### src/rtl/fifo8_sched.sv
// fifo8_sched: arbitrates two writers, one reader and flush onto a Fifo8, one operation per three cycles
module fifo8_sched #(
    parameter int DEPTH = 16
) (
    input  logic       clk,
    input  logic       rst,
    input  logic       wr_req0,
    input  logic       wr_req1,
    input  logic [7:0] wr_data0,
    input  logic [7:0] wr_data1,
    output logic       wr_ack0,
    output logic       wr_ack1,
    input  logic       rd_req,
    output logic       rd_valid,
    output logic [7:0] rd_data,
    input  logic       flush,
    output logic       fifo_rst,
    output logic       fifo_writeEn,
    output logic       fifo_readEn,
    output logic [7:0] fifo_data,
    input  logic [4:0] fifo_count,
    input  logic [7:0] fifo_readData
);
    typedef enum logic [2:0] {IDLE, WR, RD, FLUSH, SETTLE} state_t;
    localparam logic [4:0] DEPTH_C = 5'(DEPTH);
    state_t state, state_n;
    logic rr_last, rr_last_n, rw_tok, rw_tok_n, flush_pend, flush_pend_n, was_rd;
    logic wr_elig, rd_elig, win, rd_done;

    // next state and arbitration; count is only trusted in IDLE, where every earlier op has landed
    always_comb begin
        wr_elig = (wr_req0 | wr_req1) && fifo_count < DEPTH_C;
        rd_elig = rd_req && fifo_count != 5'd0;
        win = (wr_req0 && wr_req1) ? ~rr_last : wr_req1;
        rd_done = state == SETTLE && was_rd;
        state_n = state;
        rr_last_n = rr_last;
        rw_tok_n = rw_tok;
        flush_pend_n = flush_pend | flush;
        case (state)
            IDLE: begin
                if (flush | flush_pend) begin
                    state_n = FLUSH;
                    flush_pend_n = 1'b0;
                end else if (wr_elig && (!rd_elig || rw_tok)) begin
                    state_n = WR;
                    rr_last_n = win;
                    rw_tok_n = 1'b0;
                end else if (rd_elig) begin
                    state_n = RD;
                    rw_tok_n = 1'b1;
                end
            end
            WR, RD, FLUSH: state_n = SETTLE;
            default: state_n = IDLE;
        endcase
    end

    // state plus registered outputs, which track the state being entered so they align with it
    always_ff @(posedge clk or posedge rst) begin
        if (rst) begin
            state <= FLUSH;
            rr_last <= 1'b1;
            rw_tok <= 1'b0;
            flush_pend <= 1'b0;
            was_rd <= 1'b0;
            fifo_rst <= 1'b1;
            fifo_writeEn <= 1'b0;
            fifo_readEn <= 1'b0;
            fifo_data <= '0;
            wr_ack0 <= 1'b0;
            wr_ack1 <= 1'b0;
            rd_valid <= 1'b0;
            rd_data <= '0;
        end else begin
            state <= state_n;
            rr_last <= rr_last_n;
            rw_tok <= rw_tok_n;
            flush_pend <= flush_pend_n;
            was_rd <= state == RD;
            fifo_rst <= state_n == FLUSH;
            fifo_writeEn <= state_n == WR;
            fifo_readEn <= state_n == RD;
            fifo_data <= state_n == WR ? (win ? wr_data1 : wr_data0) : fifo_data;
            wr_ack0 <= state_n == WR && !win;
            wr_ack1 <= state_n == WR && win;
            rd_valid <= rd_done;
            rd_data <= rd_done ? fifo_readData : rd_data;
        end
    end
endmodule

### config.mk
export PLATFORM = asap7
export DESIGN_NAME = fifo8_sched
export DESIGN_NICKNAME = d
export VERILOG_FILES = /design/src/rtl/fifo8_sched.sv
export SDC_FILE = /design/constraint.sdc
export NUM_CORES = 1
export LEC_CHECK = 0
export BUFFER_PORTS_ARGS = -buffer_cell BUFx2_ASAP7_75t_R
export CAP_MARGIN = 10
export CORE_ASPECT_RATIO = 2
export CORE_MARGIN = 1.5
export CORE_UTILIZATION = 51
export CORNER = BC
export DETAILED_ROUTE_END_ITERATION = 7
export HOLD_SLACK_MARGIN = 10.0
export PLACE_DENSITY = 0.81
export SLEW_MARGIN = 20
export SYNTH_ARGS = -nofsm -noshare
export SYNTH_HDL_FRONTEND = slang
export SYNTH_SLANG_ARGS = --single-unit
export TNS_END_PERCENT = 10
### constraint.sdc
# times in ps, capacitances in fF
create_clock -name clk -period 195 [get_ports clk]
set_input_delay 9.75 -clock clk [delete_from_list [all_inputs] [get_ports clk]]
set_output_delay 9.75 -clock clk [all_outputs]
set_load 1 [all_outputs]
; ---- Word level (Yosys, flattened, before mapping)
; Cells that the tools add are included.
[totals]
word_cells = 50
regBits = 29
output_inout_bits = 22
in_bits = 35
[op_classes]
n_lt_le_gt_ge = 1
n_eq_ne = 7
n_mux = 9
reduce_logical = 16
n_bitwise = 4
[op_table]
columns = cell, count
row1 = equality test 3 x 2 -> 1 bit (second input constant), 4
row2 = 2-to-1 mux 3 bit, 3
row3 = 2-to-1 mux 8 bit, 1
row4 = logical AND 1 bit, 7
row5 = equality test 3 x 1 -> 1 bit (second input constant), 2
row6 = one-hot mux 3 bit (2 select lines), 1
row7 = AND reduction 3 bit, 2
row8 = < comparator 5 bit (second input constant), 1
row9 = nonzero test 5 bit, 1
row10 = 2-to-1 mux 1 bit, 4
row11 = equality test 3 bit (second input constant), 1
row12 = zero test 3 bit, 1
row13 = OR reduction 3 bit, 1
row14 = zero test 1 bit, 2
row15 = inverter 1 bit, 2
row16 = OR 1 bit, 2
row17 = nonzero test 2 bit, 1
row18 = logical OR 1 bit, 1

; ---- Longest topological paths before layout
; Gate-level depths: netlist of run 1.
[logic_depth]
word_depth = 10
mapped_depth = 6
ltp_nobuf = 4

; ---- Worst setup path after synthesis of run 1
; Ideal clock, no wire load.
[synth_timing]
path_type = register to register
from = register state[0]
to = register fifo_data[7]
required_ps = 180.3
synth_period_minus_slack_ps = 174.2
setup_ps = 14.7
path_buffers = 1
path_slack_ps = 20.8
arrival_time_ps = 159.6
path_stages_with_launch = 6
path_cell_list = DFFASRHQNx1 AND3x4 AND5x1 BUFx3 AO21x1 OA21x2
[synth_between]
elab_chain_cells = 5
word_cells_on_any_way = 10
cone_classes = 4 x eq/ne / 4 x mux / 2 x reduce/logical
[synth_lines]
columns = element, line
row1 = start: declaration, 26  ; state_t state, state_n;
row2 = start signal: assignment, 76  ; state <= state_n;
row3 = 2-to-1 mux 3 bit, 49  ; end else if (rd_elig) begin
row4 = 2-to-1 mux 3 bit, 45  ; end else if (wr_elig && (!rd_elig || rw_tok)) begin
row5 = 2-to-1 mux 3 bit, 42  ; if (flush | flush_pend) begin
row6 = one-hot mux 3 bit (2 select lines) *, 40  ; case (state)
row7 = equality test 3 x 1 -> 1 bit *, 84  ; fifo_data <= state_n == WR ? (win ? wr_data1 : wr_data0) : fifo_data;
row8 = end signal: assignment, 84
row9 = end: declaration, 20  ; output logic [7:0] fifo_data,
; Every way passes the cells marked *; elsewhere a longest branch is shown, timed or not.
; A chain may end at the register's enable or synchronous reset.

; ---- Final worst setup path of run 1
[layout_timing]
from = register state[1]
to = register fifo_data[4]
; Same word-level chain as after synthesis.

==> results_dict.tcl, run 1 <==
set metrics [dict create \
    status "complete, no violations" \
    maxSlewViolCount 0 \
    place_congestion 0.555 \
    synthCells 144 \
    initial_utilization_pct 52.4 \
    worstPathRequired_ps 218 \
    nFillCells 204 \
    finalSetupViolCount 0 \
    h-tree-depth 2 \
    clk_path_buf_depth 2 \
    hold_violations 0 \
    gr-total-overflow 0 \
    grtUsageTotal_pct 6.46 \
    critPathBufInv 0 \
    arrival_ps 207 \
    drt_iter0_markers 5 \
    period_share_pct 94.3 \
    slew-limit-headroom_pct 62.9 \
    seq_area_frac_synth_pct 52.6 \
    drtPass1Iterations 3 \
    fmax_ghz 5.44 \
    p_total_uw 1010 \
    synth.cell_area_um2 20.9 \
    cap_violations 0 \
    synth_area_leader_cell "DFFASRHQNx1" \
    p_leak_uw 0.0139 \
    cts.sinks 29 \
    place_area_um2 27.7 \
    multi_input_area_um2 7.79 \
    clk_latency_ps 36 \
    cp_top_family "simple AND/OR/NAND/NOR gates" \
    fin_setup_tns_ps 0 \
    synthDistinctLibCells 23 \
    die_area_um2 90.7 \
    synth_top_cell_area_share_pct 52.6 \
    regArea_um2 11.0 \
    crit_chain "AND3x4 -> AND5x1 -> NAND2x1 -> OA21x2" \
    endpoint_kind "flip-flop" \
    synth_seq_cells 29 \
    final_cell_mix "BUFx2, INVx1, DFFASRHQNx1, TIEHIx1, OA21x2" \
    cts_setup_buffers 0 \
    cts_resized 0 \
    finalInstanceArea_um2 30.9 \
    hold_path_class "input port to flip-flop" \
    crit_path_top_delay_cell "DFFASRHQNx1" \
    grt_pass1_vias 1717 \
    worstSetupPathType "flip-flop to flip-flop" \
    crit_path_max_incr_delay_ps 51 \
    wl_um 465 \
    final_nets 300 \
    drc 0 \
    final_common_cell "BUFx2" \
    n_antenna_cell 0 \
    synth_area_leaders "DFFASRHQNx1, OA21x2, AO21x1" \
    grt_pass1_wl_um 772 \
    wl_per_cell_um 1.40 \
    start_kind "flip-flop" \
    syn_area_per_cell_um2 0.145 \
    postRouteAntennaNets 0 \
    clkTransAtPathRegs_ps 21 \
    row_count 33 \
    avgViaCountPerCell 5.09 \
    cts-root-buf "BUFx2" \
    die_width_um 7.53 \
    finalClockSkew_ps 3.05 \
    core_area_um2 39.9 \
    vias 1691 \
    p_per_area_nw_per_um2 32600 \
    timing.hold.ws_ps 11.3 \
    post-route-min-period_ps 184 \
    ir_drop_mv 8.28 \
    io_buffers 56 \
    cts_tree "done" \
    die_h_um 12.1 \
    rsz0062_at_grt "false" \
    worstMarginPinSlew_ps 119 \
    cts_buffers 5 \
    crit_fanout 12 \
    grt_max_degree 19 \
    pin_count 57 \
    dp_hpwl_um 365 \
    yosysWarnings 1 \
    synthToLayoutAreaGrowth_pct 47.6 \
    drive_above_1_share_pct 54.9 \
]
cell usage after synthesis (all sizes together):
cell	instances
INV	31
DFFASRHQN	29
OA21	21
AO21	17
OR2	9
OA211	8
BUF	7
AOI21	4
AND2	3
AND3	3
NAND2	3
AND5	2
OAI21	2
NAND3	1
NOR2	1
OR3	1
OR5	1
TIEHI	1
flip-flops by register name (all words and copies together) (netlist names):
signal,count
fifo_data,8
fifo_readEn,1
fifo_rst,1
fifo_writeEn,1
flush_pend,1
rd_data,8
rd_valid,1
rr_last,1
rw_tok,1
state,3
was_rd,1
wr_ack0,1
wr_ack1,1
final timing paths:
check / from / to / slack, ps / depth (start not counted)
setup / recovery: state[1]$_DFF_PP1_ / fifo_data[4]$_DFFE_PP0P_ / 11 / 4
hold / removal: wr_data0[0] / fifo_data[0]$_DFFE_PP0P_ / 11 / 4
setup reg to reg: state[1]$_DFF_PP1_ / fifo_data[4]$_DFFE_PP0P_ / 11 / 4
hold reg to reg: flush_pend$_DFF_PP0_ / flush_pend$_DFF_PP0_ / 45 / 1
max in group asynchronous: rst / rd_data[4]$_DFFE_PP0P_ / 107 / 5
min in group asynchronous: rst / state[2]$_DFF_PP0_ / 21 / 4
worst min-delay path, stage by stage:
cell and delay [ps]:
BUFx2 10, BUFx2 12, AO21x1 14, OA21x2 16
area by class of cell:
cell class,count,share of cell area (%)
Multi-Input combinational cell,76,25.2
Clock inverter,1,0.236
Clock buffer,7,1.98
Sequential cell,29,35.6
Timing Repair Buffer,93,22.1
Tap cell,66,6.24
Tie cell,29,4.11
Inverter,31,4.44
per-layer routing:
layer	GRT usage, %	routed length, um
M3	14.1	244
M4	3.33	49
M2	11.0	146
M6	0	0
M5	2.95	24
M7	0	0
kinds of logic after synthesis:
kind of cell	share of synthesized area, %
buffers and inverters	9.97
flip-flops	52.6
AND/OR/NAND/NOR	12.1
other	0.209
AO/OA/AOI/OAI	25.2
where the power goes:
group	switching (uW)	internal (uW)	total (uW)
sequential	56.7	353	409
combinational	192	261	453
clock	77.0	66.5	144
metrics by stage:
stage / util, % / setup slack [ps] / instances
floorplan: - / 20.8 / 172
CTS: 76.9 / 11.6 / 330
global placement: 69.3 / 17.2 / 290
global route: 77.3 / 7.24 / 332
detailed placement: 69.3 / 15.0 / 290
finish: 77.3 / 11.2 / 332
repair_timing:
item,CTS,global route
hold buffers,32,2
hold endpoints to repair,37,2
setup endpoints to repair,0,0
Power figures use the tool's default switching activity.
==> run 2, diff against run 1 <==
Clock period 195 ps to 184 ps, I/O delays scaled along.
==> run 2 against run 1 <==
Compared with the run above: sequential share of layout area is 0.68 points lower; utilization rose by 1.5 points; flip-flop and latch count unchanged; non-clock buffer count increased by 4; global-route usage is 0.35 points higher; critical endpoint is now fifo_data[1]$_DFFE_PP0P_; highest routed layer unchanged.
==> results_dict.tcl, run 2 (synthesized netlist as in run 1, its figures left out) <==
set metrics [dict create \
    endpoint_kind "flip-flop" \
    wl_per_cell_um 1.47 \
    fin_setup_tns_ps 0 \
    worstMarginPinSlew_ps 87.3 \
    cap_violations 0 \
    finalClockSkew_ps 2.39 \
    clkTransAtPathRegs_ps 20 \
    p_leak_uw 0.0145 \
    grt_pass1_wl_um 808 \
    drive_above_1_share_pct 55.6 \
    wl_m3_um 271 \
    finalSetupViolCount 0 \
    avgViaCountPerCell 5.20 \
    crit_fanout 8 \
    m4_length_um 46 \
    post-route-min-period_ps 180 \
    final_cell_mix "BUFx2, INVx1, DFFASRHQNx1, TIEHIx1, OA21x2" \
    cts_resized 0 \
    die_width_um 7.53 \
    grtUsageTotal_pct 6.81 \
    pin_count 57 \
    crit_path_top_delay_cell "DFFASRHQNx1" \
    h-tree-depth 2 \
    clk_path_buf_depth 2 \
    cts_buffers 5 \
    arrival_ps 203 \
    setup.reg_to_reg.worst_slack_ps 4 \
    drt_iter0_markers 51 \
    drtPass1Iterations 4 \
    crit_chain "AND3x4 -> AND5x1 -> BUFx3 -> AO21x1 -> OA21x2" \
    multi_input_area_um2 7.79 \
    worstPathRequired_ps 207 \
    cts.sinks 29 \
    cts-root-buf "BUFx2" \
    cts_setup_buffers 0 \
    ir_drop_mv 12.0 \
    clk_latency_ps 36 \
    slew-limit-headroom_pct 72.7 \
    status "complete, no violations" \
    period_share_pct 97.7 \
    fmax_ghz 5.56 \
    postLayoutCoreUtil_pct 78.8 \
    vias 1746 \
    grt_max_degree 14 \
    topRoutingLayerUsed "M5" \
    nFillCells 194 \
    crit_path_max_incr_delay_ps 52 \
    place_congestion 0.577 \
    final_nets 304 \
    initial_utilization_pct 52.4 \
    worstSetupPathType "flip-flop to flip-flop" \
    postRouteAntennaNets 0 \
    p_per_area_nw_per_um2 36200 \
    n_antenna_cell 0 \
    gr-total-overflow 0 \
    cts_tree "done" \
    dp_hpwl_um 382 \
    io_buffers 56 \
    drt-m2-wl_um 150 \
    row_count 33 \
    final_common_cell "BUFx2" \
    regArea_um2 11.0 \
    wl_um 493 \
    largestRegisters "fifo_data: 8 flops, rd_data: 8 flops, state: 3 flops" \
    grt_pass1_vias 1744 \
    die_h_um 12.1 \
    core_area_um2 39.9 \
    hold_path_class "input port to flip-flop" \
    die_area_um2 90.7 \
    drc 0 \
    start_kind "flip-flop" \
    rsz0062_at_grt "false" \
    maxSlewViolCount 0 \
    synthToLayoutAreaGrowth_pct 50.4 \
    hold_violations 0 \
]
run 2: changes by cell type in the layout (fill, tap and decap cells not counted), sizes merged:
cell,before,now
BUF,100,105
INV,32,31
run 2: timing repair:
item | CTS | global route
endpoints found under the hold margin | 35 | 4
hold buffers | 31 | 4
endpoints found under the setup margin | 0 | 0
run 2: cell type report:
class | instances | area share, %
Clock buffer | 8 | 3.01
Tap cell | 66 | 6.12
Timing Repair Buffer | 97 | 22.8
Tie cell | 29 | 4.03
Sequential cell | 29 | 35.0
Inverter | 31 | 4.36
Multi-Input combinational cell | 76 | 24.8
run 2: worst max-delay path, delay by kind of cell (launching register included):
family / cells / cell delay, ps
compound gates: 2 / 32
buf+inv: 1 / 22
flops: 1 / 52
simple gates: 2 / 61
run 2: routing by layer:
metal / vias up / GRT usage (%)
M4: 29 / 3.01
M3: 114 / 15.5
M6: 0 / 0
M5: 0 / 2.90
M7: - / 0
M2: 916 / 11.5
M1: 687 / -
run 2: metrics by stage:
| step | instances | worst slack (ps) | area, um^2 | hold WS [ps] | power (uW) |
|---|---|---|---|---|---|
| after CTS | 332 | 5.32 | 31.2 | 10.0 | 1140 |
| after global placement | 293 | 10.7 | 27.9 | 28.6 | 916 |
| after global routing | 336 | 2.09 | 31.4 | 10.2 | 1180 |
| after detailed placement | 293 | 8.88 | 27.9 | 29.0 | 925 |
| final | 336 | 4.19 | 31.4 | 11.3 | 1140 |
| after floorplan | 172 | 9.78 | 22.1 | 14.7 | 781 |
run 2: final timing paths:
path                                      start  cells after the start                  endpoint
max                          state[2]$_DFF_PP0_                      5  fifo_data[1]$_DFFE_PP0P_
min                                 wr_data0[1]                      4  fifo_data[1]$_DFFE_PP0P_
max reg2reg                  state[2]$_DFF_PP0_                      5  fifo_data[1]$_DFFE_PP0P_
min reg2reg                flush_pend$_DFF_PP0_                      1      flush_pend$_DFF_PP0_
max in group asynchronous                   rst                      5    fifo_writeEn$_DFF_PP0_
min in group asynchronous                   rst                      4      flush_pend$_DFF_PP0_
run 2: power breakdown:
part	leakage, uW	internal, uW	switching (uW)	total, uW
clock	0.000750	121	82.7	204
combinational	0.0104	289	220	509
sequential	0.00331	374	53.3	427
